Note: the PDK is modified. The flow below ran on IHP SG13G2 with a modified .lib file, in which the cells' delays, pin capacitances and power were randomly rescaled. The results are therefore not those of the original IHP SG13G2. The other PDK files (.lef, .gds, wire RC) are unchanged.

==> config.mk <==
export PLATFORM = ihp-sg13g2
export DESIGN_NAME = pipeline_result_collector
export DESIGN_NICKNAME = d
export VERILOG_FILES = /design/src/rtl/pipeline_result_collector.sv
export SDC_FILE = /design/constraint.sdc
export NUM_CORES = 1
export LEC_CHECK = 0
export ABC_AREA = 1
export BUFFER_PORTS_ARGS = -buffer_cell sg13g2_buf_2
export CAP_MARGIN = 20
export CORE_AREA = 20 20 178 181
export CTS_BUF_LIST = sg13g2_buf_2
export DETAILED_ROUTE_END_ITERATION = 6
export DIE_AREA = 0 0 198 201
export GPL_ROUTABILITY_DRIVEN = 1
export HOLD_SLACK_MARGIN = 0.15
export LIB_FILES = /design/modified/sg13g2_stdcell_typ_1p20V_25C.lib
export PLACE_DENSITY = 0.83
export SLEW_MARGIN = 20
export SYNTH_ARGS = -nofsm -noshare
export SYNTH_HDL_FRONTEND = slang
export SYNTH_SLANG_ARGS = --single-unit
export TNS_END_PERCENT = 100
==> constraint.sdc <==
create_clock -name clk -period 3.51 [get_ports clk]
set_input_delay 0.1755 -clock clk [delete_from_list [all_inputs] [get_ports clk]]
set_output_delay 0.1755 -clock clk [all_outputs]
set_load 0.03 [all_outputs]
==> src/rtl/pipeline_result_collector.sv <==
// ---------------------------------------------------------------------------
// pipeline_result_collector
//
// Sits downstream of a fixed-latency, non-stallable datapath pipeline.
// Operands are issued into the pipeline only when a FIFO slot is already
// reserved for the result, so the pipeline never needs to stall. Each issued
// transaction is tracked through a private valid shift register (the pipeline's
// own output valid is not used). When the tracker says a result has arrived,
// pipe_data is written into the result FIFO, which is drained over a
// ready/valid interface with full backpressure.
//
// Ports
//   clk          in   1                   clock, all state on posedge
//   rst          in   1                   asynchronous reset, active-high
//   issue_valid  in   1                   upstream has an operand to issue
//   issue_ready  out  1                   a result slot is reserved for a new issue
//   pipe_valid   out  1                   pipeline input_valid (= issue fire)
//   pipe_data    in   DATA_WIDTH          pipeline result, LATENCY cycles after issue
//   out_valid    out  1                   result FIFO non-empty
//   out_ready    in   1                   consumer accepts head of FIFO
//   out_data     out  DATA_WIDTH          FIFO head, 0 when empty
//   inflight     out  $clog2(LATENCY+1)   transactions currently inside the pipeline
// ---------------------------------------------------------------------------
module pipeline_result_collector #(
   parameter int DATA_WIDTH = 32,
   parameter int LATENCY    = 3,
   parameter int DEPTH      = 5
) (
   input  logic                          clk,
   input  logic                          rst,
   input  logic                          issue_valid,
   output logic                          issue_ready,
   output logic                          pipe_valid,
   input  logic [DATA_WIDTH-1:0]         pipe_data,
   output logic                          out_valid,
   input  logic                          out_ready,
   output logic [DATA_WIDTH-1:0]         out_data,
   output logic [$clog2(LATENCY+1)-1:0]  inflight
);

   localparam int INF_W = $clog2(LATENCY + 1);
   localparam int OCC_W = $clog2(DEPTH + 1);
   localparam int PTR_W = (DEPTH > 1) ? $clog2(DEPTH) : 1;
   localparam int SUM_W = OCC_W + INF_W;

   logic [LATENCY-1:0]    vsr;
   logic [OCC_W-1:0]      occ;
   logic [PTR_W-1:0]      wr_ptr;
   logic [PTR_W-1:0]      rd_ptr;
   logic [DATA_WIDTH-1:0] mem [DEPTH];

   logic                  issue_fire;
   logic                  push;
   logic                  pop;
   logic [SUM_W-1:0]      credit_used;

   function automatic logic [INF_W-1:0] popcount(input logic [LATENCY-1:0] bits);
      logic [INF_W-1:0] cnt;
      cnt = '0;
      for (int i = 0; i < LATENCY; i++) begin
         cnt = cnt + INF_W'(bits[i]);
      end
      return cnt;
   endfunction

   function automatic logic [PTR_W-1:0] ptr_next(input logic [PTR_W-1:0] ptr);
      // Explicit wrap so non-power-of-two depths work.
      return (ptr == PTR_W'(DEPTH - 1)) ? '0 : ptr + 1'b1;
   endfunction

   // Credit check uses registered state only: every in-flight transaction
   // already owns a FIFO slot, so no combinational path from out_ready or
   // issue_valid reaches issue_ready.
   assign inflight    = popcount(vsr);
   assign credit_used = SUM_W'(occ) + SUM_W'(inflight);
   assign issue_ready = credit_used < SUM_W'(DEPTH);
   assign issue_fire  = issue_valid & issue_ready;
   assign pipe_valid  = issue_fire;

   assign push        = vsr[LATENCY-1];
   assign out_valid   = (occ != '0);
   assign pop         = out_valid & out_ready;
   assign out_data    = out_valid ? mem[rd_ptr] : '0;

   // ---- tracker stage: valid bit ages alongside the pipeline's data ----
   always_ff @(posedge clk or posedge rst) begin
      if (rst) begin
         vsr <= '0;
      end else begin
         vsr[0] <= issue_fire;
         for (int i = 1; i < LATENCY; i++) begin
            vsr[i] <= vsr[i-1];
         end
      end
   end

   // ---- FIFO control stage ----
   always_ff @(posedge clk or posedge rst) begin
      if (rst) begin
         wr_ptr <= '0;
         rd_ptr <= '0;
         occ    <= '0;
      end else begin
         if (push) begin
            wr_ptr <= ptr_next(wr_ptr);
         end
         if (pop) begin
            rd_ptr <= ptr_next(rd_ptr);
         end
         case ({push, pop})
            2'b10:   occ <= occ + 1'b1;
            2'b01:   occ <= occ - 1'b1;
            default: occ <= occ;
         endcase
      end
   end

   // ---- FIFO storage: data only, never reset ----
   always_ff @(posedge clk) begin
      if (push) begin
         mem[wr_ptr] <= pipe_data;
      end
   end

   // The credit scheme guarantees a slot for every arriving result.
   push_into_full : assert property (@(posedge clk) disable iff (rst) !(push && (occ == OCC_W'(DEPTH))));

endmodule

==> ihp-sg13g2_excerpts/config.mk <==
# From ihp-sg13g2/config.mk (excerpt)
# The design's config.mk overrides what is set with ?=.
export DONT_USE_CELLS += \
sg13g2_lgcp_1 \
sg13g2_sighold \
sg13g2_slgcp_1 \
sg13g2_dfrbp_2
export IO_PLACER_V ?= Metal2
export IO_PLACER_H ?= Metal3
export MIN_ROUTING_LAYER    ?= Metal2
export MAX_ROUTING_LAYER    ?= Metal5
==> ihp-sg13g2_excerpts/tech.lef <==
# From ihp-sg13g2/lef/sg13g2_tech.lef (excerpt)
LAYER Metal1
  TYPE ROUTING ;
  DIRECTION HORIZONTAL ;
  PITCH 0.42 ;
  WIDTH 0.16 ;
END Metal1
LAYER Metal2
  TYPE ROUTING ;
  DIRECTION VERTICAL ;
  PITCH 0.48 ;
  WIDTH 0.20 ;
END Metal2
LAYER Metal3
  TYPE ROUTING ;
  DIRECTION HORIZONTAL ;
  PITCH 0.42 ;
  WIDTH 0.20 ;
END Metal3
LAYER Metal4
  TYPE ROUTING ;
  DIRECTION VERTICAL ;
  PITCH 0.48 ;
  WIDTH 0.20 ;
END Metal4
LAYER Metal5
  TYPE ROUTING ;
  DIRECTION HORIZONTAL ;
  PITCH 0.42 ;
  WIDTH 0.20 ;
END Metal5
# From ihp-sg13g2/lef/sg13g2_stdcell.lef (excerpt)
SITE CoreSite
  CLASS CORE ;
  SIZE 0.48 BY 3.78 ;
END CoreSite
==> ihp-sg13g2_excerpts/setRC.tcl <==
# From ihp-sg13g2/setRC.tcl (excerpt)
# kohm/um and pF/um, for estimates until the routed wires are extracted.
set_layer_rc -layer Metal2 -resistance 2.53519E-03 -capacitance 1.69121E-04
set_layer_rc -layer Metal3 -resistance 1.54329E-03 -capacitance 1.82832E-04
set_layer_rc -layer Metal4 -resistance 6.31424E-04 -capacitance 1.66454E-04
set_layer_rc -layer Metal5 -resistance 6.84051E-04 -capacitance 8.57431E-05
set_wire_rc -signal -resistance 2.07259E-03 -capacitance 1.73072E-04
set_wire_rc -clock -resistance 2.48603E-03 -capacitance 1.44812E-04
==> ihp-sg13g2_excerpts/modified/cells.lib <==
/* Modified .lib (not the original IHP SG13G2 values) */
/* Excerpt of the modified library that the flow read. Cells: for some kinds of gate, the type with
   the most instances after synthesis of run 1. Some cells of the worst setup path after synthesis
   of run 1 are included. Some of that path's arcs have their delay table, with only the index
   points near the path's slews and loads. The other tables are samples, cut to their first index
   points. Everything else is left out. */
/* /design/modified/sg13g2_stdcell_typ_1p20V_25C.lib (modified) */
library (sg13g2_stdcell_typ_1p20V_25C) {
  delay_model : table_lookup;
  capacitive_load_unit (1,pf);
  leakage_power_unit : "1pW";
  time_unit : "1ns";
  voltage_unit : "1V";
  nom_voltage : 1.2;
  power_lut_template (POWER_7x7ds1) {
    variable_1 : input_transition_time;
    variable_2 : total_output_net_capacitance;
  }
  lu_table_template (TIMING_DELAY_7x7ds1) {
    variable_1 : input_net_transition;
    variable_2 : total_output_net_capacitance;
  }
  power_lut_template (passive_POWER_7x1ds1) {
    variable_1 : input_transition_time;
  }
  cell (sg13g2_a21oi_1) {
    area : 9.072;
    cell_leakage_power : 178.584;
    pin (Y) {
      direction : "output";
      function : "!((A1*A2)+B1)";
      timing () {
        related_pin : "A1";
        timing_sense : negative_unate;
        timing_type : combinational;
        cell_rise (TIMING_DELAY_7x7ds1) {
          index_1 ("0.0186, 0.0966, 0.174");
          index_2 ("0.001, 0.0234, 0.039");
          values ( \
            "0.0853766, 0.325239, 0.4891", \
            "0.132219, 0.384315, 0.548947", \
            "0.157861, 0.433983, 0.600709" \
          );
        }
      }
    }
    pin (A1) {
      direction : "input";
      capacitance : 0.00334545;
    }
    pin (A2) {
      direction : "input";
      capacitance : 0.00338493;
    }
    pin (B1) {
      direction : "input";
      capacitance : 0.0031949;
    }
  }
  cell (sg13g2_and2_1) {
    area : 9.072;
    pin (X) {
      direction : "output";
      function : "(A*B)";
      timing () {
        related_pin : "A";
        timing_sense : positive_unate;
        timing_type : combinational;
        cell_rise (TIMING_DELAY_7x7ds1) {
          index_1 ("0.3294, 0.6408");
          index_2 ("0.001, 0.0234, 0.039");
          values ( \
            "0.152455, 0.227426, 0.271906", \
            "0.19306, 0.275439, 0.319811" \
          );
        }
      }
    }
    pin (A) {
      direction : "input";
      capacitance : 0.00223745;
    }
    pin (B) {
      direction : "input";
      capacitance : 0.00223179;
    }
  }
  cell (sg13g2_and4_1) {
    area : 14.5152;
    cell_leakage_power : 141.275;
    pin (X) {
      direction : "output";
      function : "(A*B*C*D)";
    }
    pin (A) {
      direction : "input";
      capacitance : 0.0020854;
    }
    pin (B) {
      direction : "input";
      capacitance : 0.0021963;
    }
    pin (C) {
      direction : "input";
      capacitance : 0.00219225;
    }
    pin (D) {
      direction : "input";
      capacitance : 0.00219925;
    }
  }
  cell (sg13g2_buf_16) {
    area : 45.36;
    pin (X) {
      direction : "output";
      function : "A";
      timing () {
        related_pin : "A";
        timing_sense : positive_unate;
        timing_type : combinational;
        cell_rise (TIMING_DELAY_7x7ds1) {
          index_1 ("0.0966, 0.174");
          index_2 ("0.001, 0.3744, 0.624");
          values ( \
            "0.157265, 0.283544, 0.35741", \
            "0.198284, 0.327949, 0.401488" \
          );
        }
      }
    }
    pin (A) {
      direction : "input";
      capacitance : 0.0208009;
    }
  }
  cell (sg13g2_buf_2) {
    area : 9.072;
    cell_leakage_power : 134.343;
    pin (X) {
      direction : "output";
      function : "A";
    }
    pin (A) {
      direction : "input";
      capacitance : 0.0031955;
    }
  }
  cell (sg13g2_dfrbpq_1) {
    area : 48.9888;
    cell_leakage_power : 393.097;
    pin (Q) {
      direction : "output";
      function : "IQ";
      timing () {
        related_pin : "CLK";
        timing_sense : non_unate;
        timing_type : rising_edge;
        cell_rise (TIMING_DELAY_7x7ds1) {
          index_1 ("0.0186, 0.0966, 0.174");
          index_2 ("0.001, 0.0234");
          values ( \
            "0.24072, 0.341196", \
            "0.29858, 0.399941", \
            "0.33811, 0.439285" \
          );
        }
      }
    }
    pin (CLK) {
      direction : "input";
      capacitance : 0.00265889;
      internal_power () {
        rise_power (passive_POWER_7x1ds1) {
          index_1 ("0.0186, 0.0966, 0.174");
          values ( \
            "0.00751182, 0.00724914, 0.00726709" \
          );
        }
      }
    }
    pin (D) {
      direction : "input";
      capacitance : 0.00136284;
    }
    pin (RESET_B) {
      direction : "input";
      capacitance : 0.00488319;
    }
    ff (IQ,IQN) {
      clear : "RESET_B'";
      clocked_on : "CLK";
      next_state : "D";
    }
  }
  cell (sg13g2_inv_1) {
    area : 5.4432;
    cell_leakage_power : 63.0032;
    pin (Y) {
      direction : "output";
      function : "!(A)";
      timing () {
        related_pin : "A";
        timing_sense : negative_unate;
        timing_type : combinational;
        cell_rise (TIMING_DELAY_7x7ds1) {
          index_1 ("0.0186, 0.0966");
          index_2 ("0.001, 0.0234");
          values ( \
            "0.0316696, 0.130741", \
            "0.0613434, 0.196164" \
          );
        }
      }
    }
    pin (A) {
      direction : "input";
      capacitance : 0.00255203;
    }
  }
  cell (sg13g2_nand2_1) {
    area : 7.2576;
    cell_leakage_power : 78.8082;
    pin (Y) {
      direction : "output";
      function : "!(A*B)";
      timing () {
        related_pin : "A";
        timing_sense : negative_unate;
        timing_type : combinational;
        cell_rise (TIMING_DELAY_7x7ds1) {
          index_1 ("0.0186, 0.0966, 0.174");
          index_2 ("0.001, 0.0234");
          values ( \
            "0.0274888, 0.105101", \
            "0.0528838, 0.156711", \
            "0.065557, 0.197603" \
          );
        }
      }
      internal_power () {
        related_pin : "B";
        rise_power (POWER_7x7ds1) {
          index_1 ("0.0186, 0.0966, 0.174");
          index_2 ("0.001, 0.0234");
          values ( \
            "0.00101662, 0.00109351", \
            "0.000937114, 0.00102257", \
            "0.000997746, 0.000990427" \
          );
        }
      }
    }
    pin (A) {
      direction : "input";
      capacitance : 0.00288593;
    }
    pin (B) {
      direction : "input";
      capacitance : 0.00297812;
    }
  }
  cell (sg13g2_nor2_1) {
    area : 7.2576;
    cell_leakage_power : 131.848;
    pin (Y) {
      direction : "output";
      function : "!(A+B)";
      timing () {
        related_pin : "A";
        timing_sense : negative_unate;
        timing_type : combinational;
        cell_fall (TIMING_DELAY_7x7ds1) {
          index_1 ("0.0186, 0.0966, 0.174");
          index_2 ("0.001, 0.0234, 0.039");
          values ( \
            "0.0324396, 0.0988908, 0.143522", \
            "0.0663533, 0.158989, 0.206947", \
            "0.0858016, 0.204652, 0.260646" \
          );
        }
      }
    }
    pin (A) {
      direction : "input";
      capacitance : 0.00370963;
    }
    pin (B) {
      direction : "input";
      capacitance : 0.00356125;
    }
  }
  cell (sg13g2_o21ai_1) {
    area : 9.072;
    cell_leakage_power : 207.69;
    pin (Y) {
      direction : "output";
      function : "!((A1+A2)*B1)";
      timing () {
        related_pin : "A2";
        timing_sense : negative_unate;
        timing_type : combinational;
        cell_rise (TIMING_DELAY_7x7ds1) {
          index_1 ("0.0186, 0.0966");
          index_2 ("0.001, 0.0234, 0.039, 0.0648");
          values ( \
            "0.0707654, 0.2618, 0.391721, 0.606341", \
            "0.106356, 0.30491, 0.435256, 0.650019" \
          );
        }
      }
      internal_power () {
        related_pin : "B1";
        rise_power (POWER_7x7ds1) {
          index_1 ("0.0186, 0.0966, 0.174");
          index_2 ("0.001, 0.0234");
          values ( \
            "0.00155353, 0.00202463", \
            "0.00141284, 0.00180812", \
            "0.00154886, 0.00167542" \
          );
        }
      }
    }
    pin (A1) {
      direction : "input";
      capacitance : 0.00397843;
    }
    pin (A2) {
      direction : "input";
      capacitance : 0.00394191;
    }
    pin (B1) {
      direction : "input";
      capacitance : 0.00378736;
    }
  }
  cell (sg13g2_tiehi) {
    area : 7.2576;
    cell_leakage_power : 92.3251;
    pin (L_HI) {
      direction : "output";
      function : "1";
    }
  }
  cell (sg13g2_xnor2_1) {
    area : 14.5152;
    cell_leakage_power : 179.186;
    pin (Y) {
      direction : "output";
      function : "!(A^B)";
      timing () {
        related_pin : "A";
        timing_sense : non_unate;
        timing_type : combinational;
        cell_rise (TIMING_DELAY_7x7ds1) {
          index_1 ("0.0186, 0.0966, 0.174");
          index_2 ("0.001, 0.0234, 0.039");
          values ( \
            "0.0609236, 0.208785, 0.309509", \
            "0.0917703, 0.244813, 0.345944", \
            "0.110933, 0.275931, 0.377936" \
          );
        }
      }
    }
    pin (A) {
      direction : "input";
      capacitance : 0.00742076;
    }
    pin (B) {
      direction : "input";
      capacitance : 0.00671657;
    }
  }
}
(results with the modified .lib)
== The excerpt's cells in the synthesized netlist of run 1 ==
{| class="wikitable"
|+ Cells by type
! library cell !! count !! total area (µm²)
|-
| nand2_1 || 251 || 1821.7
|-
| o21ai_1 || 196 || 1778.1
|-
| dfrbpq_1 || 172 || 8426.1
|-
| inv_1 || 46 || 250.4
|-
| a21oi_1 || 26 || 235.9
|-
| buf_2 || 21 || 190.5
|-
| and4_1 || 20 || 290.3
|-
| nor2_1 || 18 || 130.6
|-
| xnor2_1 || 4 || 58.1
|-
| and2_1 || 2 || 18.1
|-
| buf_16 || 1 || 45.4
|-
| tiehi || 1 || 7.3
|-
| other types (14) || 103 || 1372.6
|-
| all cells || 861 || 14625.0
|}

== Slew, load and delay along the worst setup path after synthesis of run 1 ==
No wires, ideal clock.

* Kind: flip-flop to flip-flop
* Clock arrival at the launching flip-flop: 0.0000 ns

{| class="wikitable"
|+ Arcs
! library cell !! arc !! transitions !! slew at the input (ns) !! fanout !! load (pF) !! cell delay (ns)
|-
| dfrbpq_1 || CLK -> Q || rise -> rise || 0.0000 || 1 || 0.0212 || 0.3171
|-
| buf_16 || A -> X || rise -> rise || 0.1455 || 7 || 0.0437 || 0.1979
|-
| nor2_1 || A -> Y || rise -> fall || 0.0515 || 2 || 0.0066 || 0.0662
|-
| o21ai_1 || A2 -> Y || fall -> rise || 0.0516 || 2 || 0.0322 || 0.3538
|-
| and2_1 || A -> X || rise -> rise || 0.4188 || 1 || 0.0031 || 0.1713
|-
| nand2_1 || B -> Y || rise -> fall || 0.0416 || 1 || 0.0028 || 0.0609
|-
| nand2_1 || A -> Y || fall -> rise || 0.0434 || 1 || 0.0029 || 0.0430
|-
| nand2_1 || A -> Y || rise -> fall || 0.0445 || 2 || 0.0322 || 0.2107
|-
| and2_1 || A -> X || fall -> fall || 0.2292 || 2 || 0.0314 || 0.2035
|}

* Arrival time: 1.6244 ns
* Required time: 3.2798 ns
* Path slack: 1.6555 ns

(results with the modified .lib)
==> flow_metrics.env, run 1 <==
export IMPL_slew_headroom=0.732
export IMPL_ir_drop_v=0.0209
export IMPL_core_sq_mm=0.0244
export IMPL_tns_ns=0
export IMPL_numPortBuffers=72
export IMPL_synth_distinct_cells=26
export IMPL_drv_fanout=1
export IMPL_ant_nets=0
export IMPL_p_per_area_mw_per_mm2=345
export IMPL_clk_latency_ns=0.85
export IMPL_initial_core_util=0.599
export IMPL_grt_usage=0.0901
export IMPL_dp_slack_ns=1.08
export IMPL_synthXorXnorAreaFrac=0.00397
export IMPL_crit_type="reg -> out"
export IMPL_finalSetupViolCount=0
export IMPL_diodes=0
export IMPL_finalHoldViolCount=0
export IMPL_crit_path_end_kind="output port"
export IMPL_rows=41
export IMPL_startpoint_type="flop"
export IMPL_cts_tree="built"
export IMPL_holdPathStages=0
export IMPL_root_buffer="buf_2"
export IMPL_required_ns=3.33
export IMPL_taps=0
export IMPL_die_area_sq_mm=0.0398
export IMPL_fin_util=0.711
export IMPL_dpl_hpwl_microns=19800
export IMPL_dieHeight_microns=201
export IMPL_synth_compound_area_frac=0.155
export IMPL_via_per_inst=5.45
export IMPL_maxSlewViolCount=0
export IMPL_route_detailed_drc=0
export IMPL_grt_max_degree=17
export IMPL_max_freq_mhz=312
export IMPL_io_pins=73
export IMPL_maxCapViolCount=0
export IMPL_placed_cells=1125
export IMPL_path_clk_slew_ns=0.11
export IMPL_drive_gt1_frac=0.124
export IMPL_worst_pin_slew_ns=0.672
export IMPL_cts_setup_buffers=0
export IMPL_final_cell_mix="nand2_1, o21ai_1, dfrbpq_1"
export IMPL_fin_crit_sh=0.912
export IMPL_finalPower_mw=5.98
export IMPL_ctsLongestPathBuffers=3
export IMPL_gp_congestion=0.511
export IMPL_leakage_nw=716
export IMPL_die_w_microns=198
export IMPL_netlist_instances=861
export IMPL_nNetsFinal=1248
export IMPL_muxShareOfSynthArea=0
export IMPL_num_vias=6656
export IMPL_syn_cell_area_sq_mm=0.0146
export IMPL_wire_per_inst_microns=22.0
export IMPL_grt_pass1_vias=6613
export IMPL_syn_to_final_growth_pct=18.6
export IMPL_fin_crit_ns=3.20
export IMPL_crit_fanout=8
export IMPL_grt_ovfl_total=0
export IMPL_worst_slack_ns=0.307
export IMPL_cts_sinks=172
export IMPL_status="finished, violations left"
export IMPL_seq_area_frac_synth=0.576
export IMPL_yosys_warnings=1
export IMPL_drt_pre_antenna_iters=4
export IMPL_routed_wirelength_microns=26900
export IMPL_avgSynthCellArea_sq_um=17.0
export IMPL_rsz0062_at_grt="no"
export IMPL_violations="fanout limit"
export IMPL_mostFrequentLayoutCell="nand2_1"
export IMPL_cts_buffers=49
export IMPL_arrival_ns=3.03
export IMPL_fin_skew_ns=0.0322
export IMPL_hold_class="reg -> reg"
export IMPL_r2r_cells=4
export IMPL_synthSimpleGateAreaFrac=0.183
export IMPL_synth_seq_cells=172
export IMPL_antenna_found_initial=0
export IMPL_htreeDepth=5
export IMPL_drt_iter0_markers=353
export IMPL_fin_cells=1222
export IMPL_synth_comb_area_leader="simple AND/OR/NAND/NOR gates"
export IMPL_grt_pass1_wl_microns=42100
-- critical path, stage by stage (launching register included) --
cell	delay, ns
dfrbpq_1	0.42
nand2_1	0.12
inv_2	0.18
buf_2	0.32
buf_1	0.41
a22oi_1	0.26
and3_1	0.14
nor2_1	0.09
buf_2	0.25
-- per-stage QoR --
step | hold slack [ns] | cell area, sq um
2_1_floorplan | 0.318 | 15800
4_1_cts | 0.163 | 17300
3_5_place_dp | 0.338 | 16200
3_3_place_gp | 0.347 | 16200
6_report | 0.385 | 17300
5_1_grt | 0.265 | 17300
-- cell families after synthesis --
kind of cell           Yosys count
AO/OA/AOI/OAI                  245
XOR/XNOR                         4
buffers and inverters          110
flip-flops                     172
other                            1
AND/OR/NAND/NOR                329
-- synthesized netlist by cell type, drive strengths merged --
master / count / area (sq um)
and4: 20 / 290
nor2b: 1 / 9.07
nand3: 7 / 63.5
o21ai: 196 / 1780
buf: 59 / 891
xnor2: 4 / 58.1
a21oi: 26 / 236
nor2: 23 / 185
a22oi: 23 / 250
nand2: 263 / 1950
tiehi: 1 / 7.26
nor3: 1 / 9.07
and2: 2 / 18.1
inv: 51 / 301
nand4: 1 / 10.9
dfrbpq: 172 / 8430
and3: 11 / 140
-- area by class of cell --
type / count / area [sq um]
clock buffers: 49 / 445
clock inverters: 12 / 65.3
fillers: 1157 / 7060
inverters: 51 / 301
multi-input cells: 578 / 5000
flip-flops and latches: 172 / 8430
tie cells: 160 / 1160
repair buffers: 200 / 1950
-- path summary, 6_finish.rpt --
check	end	startpoint	slack, ns
worst max register to register	mem[4][1]	vsr[2]	1.10
worst min register to register	vsr[2]	vsr[1]	0.38
max in group asynchronous	rd_ptr[0]	rst	2.46
min in group asynchronous	occ[2]	rst	0.58
worst min-delay path	vsr[2]	vsr[1]	0.38
worst max-delay path	out_data[17]	rd_ptr[1]	0.31
-- registers in the layout, summed over array words and instances (netlist names) --
register,count
mem,160
occ,3
rd_ptr,3
vsr,3
wr_ptr,3
-- timing repair --
action | CTS | global route
endpoints found under the setup margin | 0 | 12
endpoints found under the hold margin | 173 | 1
hold buffers | 35 | 1
gates resized for setup | 0 | 4
-- power breakdown --
part	switching, mW	internal, mW
Sequential	0.371	2.67
Combinational	1.65	0.638
Clock	0.462	0.190
-- metal layers --
layer / global-route usage / wire length (microns) / up-vias
Metal1: - / - / 3542
Metal2: 0.232 / 14800 / 2995
Metal3: 0.139 / 11400 / 119
Metal4: 0.00159 / 710 / 0
Metal5: 0 / 0 / -
Note: power is estimated with default switching activity, not from simulation.
==> inputs of run 2 (changes only) <==
--- a/config.mk
+++ b/config.mk
@@ -8,10 +8,10 @@
 export ABC_AREA = 1
 export BUFFER_PORTS_ARGS = -buffer_cell sg13g2_buf_2
 export CAP_MARGIN = 20
-export CORE_AREA = 20 20 178 181
+export CORE_AREA = 18 18 176 179
 export CTS_BUF_LIST = sg13g2_buf_2
 export DETAILED_ROUTE_END_ITERATION = 6
-export DIE_AREA = 0 0 198 201
+export DIE_AREA = 0 0 194 197
 export GPL_ROUTABILITY_DRIVEN = 1
 export HOLD_SLACK_MARGIN = 0.15
 export LIB_FILES = /design/modified/sg13g2_stdcell_typ_1p20V_25C.lib
(results with the modified .lib)
==> run 2 against run 1 <==
  * The run still ends with fanout limit unresolved
  * Die area is 4.0% lower
  * Register-to-register slack hardly changed
  * Worst setup slack better by 0.097 ns
  * Utilization is 1.9 points lower
  * Sequential cell count stayed put
  * Via count is 0.38% lower
  * Critical path type unchanged
==> flow_metrics.env, run 2 (same netlist as run 1, synthesis figures left out) <==
export IMPL_ir_drop_v=0.00857
export IMPL_fin_skew_ns=0.0565
export IMPL_grt_ovfl_total=0
export IMPL_routed_wirelength_microns=26700
export IMPL_ff_latch_area_sq_mm=0.00843
export IMPL_crit_path_end_kind="output port"
export IMPL_grtUsagemetal2=0.233
export IMPL_cts_sinks=172
export IMPL_grt_pass1_wl_microns=42900
export IMPL_hold_class="in -> reg"
export IMPL_via_per_inst=5.45
export IMPL_worst_pin_slew_ns=0.695
export IMPL_tns_ns=0
export IMPL_r2r_cells=6
export IMPL_metal4_usage=0.00114
export IMPL_num_vias=6631
export IMPL_p_int_mw=3.49
export IMPL_largest_register_ff_count=160
export IMPL_grt_pass1_vias=6847
export IMPL_netSwitchingPower_mw=2.48
export IMPL_wire_per_inst_microns=21.9
export IMPL_seq_power_share=0.510
export IMPL_drt_pre_antenna_iters=4
export IMPL_dieHeight_microns=197
export IMPL_cts_buffers=49
export IMPL_io_pins=73
export IMPL_maxCapViolCount=0
export IMPL_fillerInstances=1231
export IMPL_ctsLongestPathBuffers=3
export IMPL_grt_max_degree=17
export IMPL_slew_headroom=0.723
export IMPL_die_area_sq_mm=0.0382
export IMPL_antenna_found_initial=0
export IMPL_route_detailed_drc=0
export IMPL_required_ns=3.33
export IMPL_multi_input_area_sq_mm=0.00500
export IMPL_crit_type="reg -> out"
export IMPL_clk_latency_ns=0.89
export IMPL_final_cell_mix="nand2_1, o21ai_1, dfrbpq_1"
export IMPL_violations="fanout limit"
export IMPL_drv_fanout=1
export IMPL_finalSetupViolCount=0
export IMPL_p_sw_frac=0.415
export IMPL_die_w_microns=194
export IMPL_status="finished, violations left"
export IMPL_syn_to_final_growth_pct=18.3
export IMPL_rsz0062_at_grt="no"
export IMPL_combPwrFrac=0.380
export IMPL_mostFrequentLayoutCell="nand2_1"
export IMPL_p_per_area_mw_per_mm2=345
export IMPL_holdWs_ns=0.353
export IMPL_startpoint_type="flop"
export IMPL_top_register="mem"
export IMPL_fin_crit_sh=0.885
export IMPL_drive_gt1_frac=0.124
export IMPL_core_sq_mm=0.0250
export IMPL_htreeDepth=5
export IMPL_diodes=0
export IMPL_root_buffer="buf_2"
export IMPL_finalHoldViolCount=0
export IMPL_clkPwrFrac=0.111
export IMPL_nNetsFinal=1243
export IMPL_rows=42
export IMPL_gp_congestion=0.494
export IMPL_initial_core_util=0.585
export IMPL_arrival_ns=2.93
export IMPL_path_clk_slew_ns=0.11
export IMPL_ant_nets=0
export IMPL_numPortBuffers=72
export IMPL_crit_fanout=8
export IMPL_cts_tree="built"
export IMPL_taps=0
export IMPL_fin_crit_ns=3.11
export IMPL_grt_util_metal3=0.152
export IMPL_dpl_hpwl_microns=19800
export IMPL_holdPathStages=4
export IMPL_maxSlewViolCount=0
export IMPL_grt_usage=0.0945
export IMPL_max_freq_mhz=322
export IMPL_leakage_nw=773
export IMPL_busiest_layer="Metal2"
export IMPL_drt_iter0_markers=354
## run 2: cell count changes in the layout (fill, tap and decap cells not counted), sizes merged
cell / previous run / this run
buf: 213 / 208
## run 2: worst paths after layout
path / start / end / slack (ns)
max: rd_ptr[0] / out_data[26] / 0.40
min: pipe_data[4] / mem[3][4] / 0.35
max reg2reg: vsr[2] / mem[2][11] / 1.09
min reg2reg: vsr[1] / vsr[2] / 0.40
max in group asynchronous: rst / rd_ptr[2] / 2.53
min in group asynchronous: rst / vsr[1] / 0.51
## run 2: power by group through the flow
stage / clock (mW) / sequential (mW) / combinational [mW]
6_report: 0.661 / 3.04 / 2.26
5_1_grt: 0.758 / 3.10 / 2.56
3_3_place_gp: 0 / 3.07 / 2.17
4_1_cts: 0.666 / 3.04 / 2.28
3_5_place_dp: 0 / 3.09 / 2.24
2_1_floorplan: 0 / 2.96 / 1.66
## run 2: repair_timing
item / in CTS / in global routing
hold buffers: 36 / 0
setup buffers: 0 / 0
gates resized for setup: 0 / 5
setup endpoints to repair: 0 / 13
endpoints found under the hold margin: 172 / 0
## run 2: per-stage QoR
step | instances | instance area, sq um | setup slack, ns | total power [mW] | util
3_5_place_dp | 1120 | 16200 | 1.11 | 5.33 | 0.648
3_3_place_gp | 1120 | 16200 | 1.22 | 5.24 | 0.648
5_1_grt | 1217 | 17300 | 0.0353 | 6.42 | 0.692
6_report | 1217 | 17300 | 0.405 | 5.96 | 0.692
2_1_floorplan | 1020 | 15800 | 1.66 | 4.63 | -
4_1_cts | 1217 | 17300 | 0.160 | 5.98 | 0.692
## run 2: per-layer routing
metal   wire length [microns]  vias up
Metal3                  11500      111
Metal1                      -     3531
Metal2                  14300     2987
Metal4                    889        2
Metal5                     17        -
## run 2: critical path, cell delays in order (launching register included)
cell	delay, ns
dfrbpq_1	0.40
inv_1	0.16
nor2_2	0.24
buf_1	0.33
buf_1	0.31
a22oi_1	0.17
and3_1	0.14
nor2_1	0.10
buf_2	0.24
## run 2: layout make-up
| type | instances | share of cell area |
|---|---|---|
| inverter | 51 | 0.0174 |
| timing repair buffer | 195 | 0.110 |
| multi-input combinational | 578 | 0.289 |
| sequential | 172 | 0.487 |
| clock buffer | 49 | 0.0257 |
| tie | 160 | 0.0671 |
| clock inverter | 12 | 0.00378 |
==> inputs of run 3 (changes only) <==
--- a/config.mk
+++ b/config.mk
@@ -16,6 +16,7 @@
 export HOLD_SLACK_MARGIN = 0.15
 export LIB_FILES = /design/modified/sg13g2_stdcell_typ_1p20V_25C.lib
 export PLACE_DENSITY = 0.83
+export RECOVER_POWER = 100
 export SLEW_MARGIN = 20
 export SYNTH_ARGS = -nofsm -noshare
 export SYNTH_HDL_FRONTEND = slang
(results with the modified .lib)
==> run 3 against run 2 <==
  * The run still ends with fanout limit unresolved
  * Wire length barely moved
  * Clock-buffer cell count unchanged
  * Register-to-register slack worse by 0.33 ns
  * Non-clock buffer count is the same
  * Design area fell by 0.56%
  * Largest cell class unchanged
==> flow_metrics.env, run 3 (same netlist as run 1, synthesis figures left out) <==
export IMPL_required_ns=3.33
export IMPL_grt_usage=0.0945
export IMPL_fin_crit_ns=3.14
export IMPL_cts_buffers=49
export IMPL_fin_skew_ns=0.0545
export IMPL_drt_iter0_markers=383
export IMPL_taps=0
export IMPL_top_register="mem"
export IMPL_num_vias=6640
export IMPL_ir_drop_v=0.00728
export IMPL_ff_latch_area_sq_mm=0.00843
export IMPL_fillerInstances=1242
export IMPL_dpl_instance_area_sq_mm=0.0162
export IMPL_max_freq_mhz=318
export IMPL_tns_ns=0
export IMPL_syn_to_final_growth_pct=17.6
export IMPL_final_cell_mix="nand2_1, o21ai_1, dfrbpq_1"
export IMPL_slowest_stage="dfrbpq_1"
export IMPL_ant_nets=0
export IMPL_grt_pass1_vias=6847
export IMPL_via_per_inst=5.46
export IMPL_initial_core_util=0.585
export IMPL_mostFrequentLayoutCell="nand2_1"
export IMPL_clkPwrFrac=0.112
export IMPL_dp_slack_ns=1.11
export IMPL_drv_fanout=1
export IMPL_grt_pass1_wl_microns=42900
export IMPL_maxCapViolCount=0
export IMPL_clk_latency_ns=0.90
export IMPL_root_buffer="buf_2"
export IMPL_fin_util=0.688
export IMPL_cts_sinks=172
export IMPL_cp_slowest_stage_delay_ns=0.39
export IMPL_maxSlewViolCount=0
export IMPL_die_w_microns=194
export IMPL_leakage_nw=779
export IMPL_hold_class="in -> reg"
export IMPL_crit_path_end_kind="output port"
export IMPL_core_sq_mm=0.0250
export IMPL_rows=42
export IMPL_crit_top_cell="buf_1"
export IMPL_drt_pre_antenna_iters=4
export IMPL_netSwitchingPower_mw=2.47
export IMPL_crit_fanout=8
export IMPL_largest_register_ff_count=160
export IMPL_nNetsFinal=1243
export IMPL_grt_ovfl_total=0
export IMPL_crit_type="reg -> out"
export IMPL_status="finished, violations left"
export IMPL_worst_slack_ns=0.368
export IMPL_p_per_area_mw_per_mm2=344
export IMPL_p_sw_frac=0.417
export IMPL_arrival_ns=2.97
export IMPL_htreeDepth=5
export IMPL_diodes=0
export IMPL_finalSetupViolCount=0
export IMPL_dieHeight_microns=197
export IMPL_dpl_hpwl_microns=19800
export IMPL_placed_cells=1120
export IMPL_grt_max_degree=17
export IMPL_fin_crit_sh=0.895
export IMPL_path_cells="inv_1 -> nor2_2 -> buf_1 -> buf_1 -> a22oi_1 -> and3_1 -> nor2_1 -> buf_1"
export IMPL_finalHoldViolCount=0
export IMPL_numPortBuffers=72
export IMPL_violations="fanout limit"
export IMPL_combPwrFrac=0.375
export IMPL_route_detailed_drc=0
export IMPL_routed_wirelength_microns=26700
export IMPL_antenna_found_initial=0
export IMPL_path_clk_slew_ns=0.11
export IMPL_die_area_sq_mm=0.0382
export IMPL_fin_cells=1217
export IMPL_rsz0062_at_grt="no"
export IMPL_finalPower_mw=5.91
export IMPL_multi_input_area_sq_mm=0.00498
export IMPL_finalInstanceArea_sq_mm=0.0172
export IMPL_holdWs_ns=0.346
export IMPL_wire_per_inst_microns=21.9
export IMPL_r2r_slack_ns=0.76
export IMPL_gp_congestion=0.494
export IMPL_cts_tree="built"
export IMPL_slew_headroom=0.734
export IMPL_io_pins=73
export IMPL_startpoint_type="flop"
export IMPL_seq_power_share=0.513
export IMPL_drive_gt1_frac=0.0961
export IMPL_worst_pin_slew_ns=0.666
export IMPL_ctsLongestPathBuffers=3
export IMPL_p_int_mw=3.44
[run 3: cell count changes in the layout (fill, tap and decap cells not counted), moves of 3 or more]
cell / delta
nor2_2: -3
buf_2: -25
nor2_1: +3
buf_1: +27
[run 3: what timing repair did]
item | in CTS | in global routing
hold buffers | 36 | 0
setup endpoints to repair | 0 | 13
endpoints found under the hold margin | 172 | 0
setup buffers | 0 | 0
gates resized for setup | 0 | 5
[run 3: path summary, 6_finish.rpt]
check	startpoint	cells after the start	endpoint
hold reg to reg	vsr[0]	0	vsr[1]
min in group asynchronous	rst	3	vsr[1]
setup / recovery	rd_ptr[0]	8	out_data[29]
max in group asynchronous	rst	4	rd_ptr[2]
setup reg to reg	vsr[2]	6	mem[2][11]
hold / removal	pipe_data[4]	4	mem[3][4]
[run 3: critical path: cells and delay by family, from the launching register on]
kind                   cells  cell delay, ns
AO/OA/AOI/OAI              1            0.19
buffers and inverters      4            1.08
flip-flops                 1            0.39
AND/OR/NAND/NOR            3            0.45
[run 3: area by class of cell]
class | instances | share of cell area
tie | 160 | 0.0675
clock inverter | 12 | 0.00380
multi-input combinational | 578 | 0.290
sequential | 172 | 0.490
inverter | 51 | 0.0165
clock buffer | 49 | 0.0258
timing repair buffer | 195 | 0.107
[run 3: power by group through the flow]
| stage | clock [mW] | combinational [mW] | sequential, mW |
|---|---|---|---|
| after global routing | 0.758 | 2.51 | 3.10 |
| final | 0.663 | 2.22 | 3.03 |
| after global placement | 0 | 2.17 | 3.07 |
| after CTS | 0.666 | 2.28 | 3.04 |
| after detailed placement | 0 | 2.24 | 3.09 |
| after floorplan | 0 | 1.66 | 2.96 |
[run 3: layer usage]
| layer | vias to the layer above | wire length [microns] | track usage |
|---|---|---|---|
| Metal1 | 3527 | - | - |
| Metal2 | 2996 | 14500 | 0.233 |
| Metal3 | 117 | 11500 | 0.152 |
| Metal4 | 0 | 672 | 0.00114 |
| Metal5 | - | 0 | 0 |
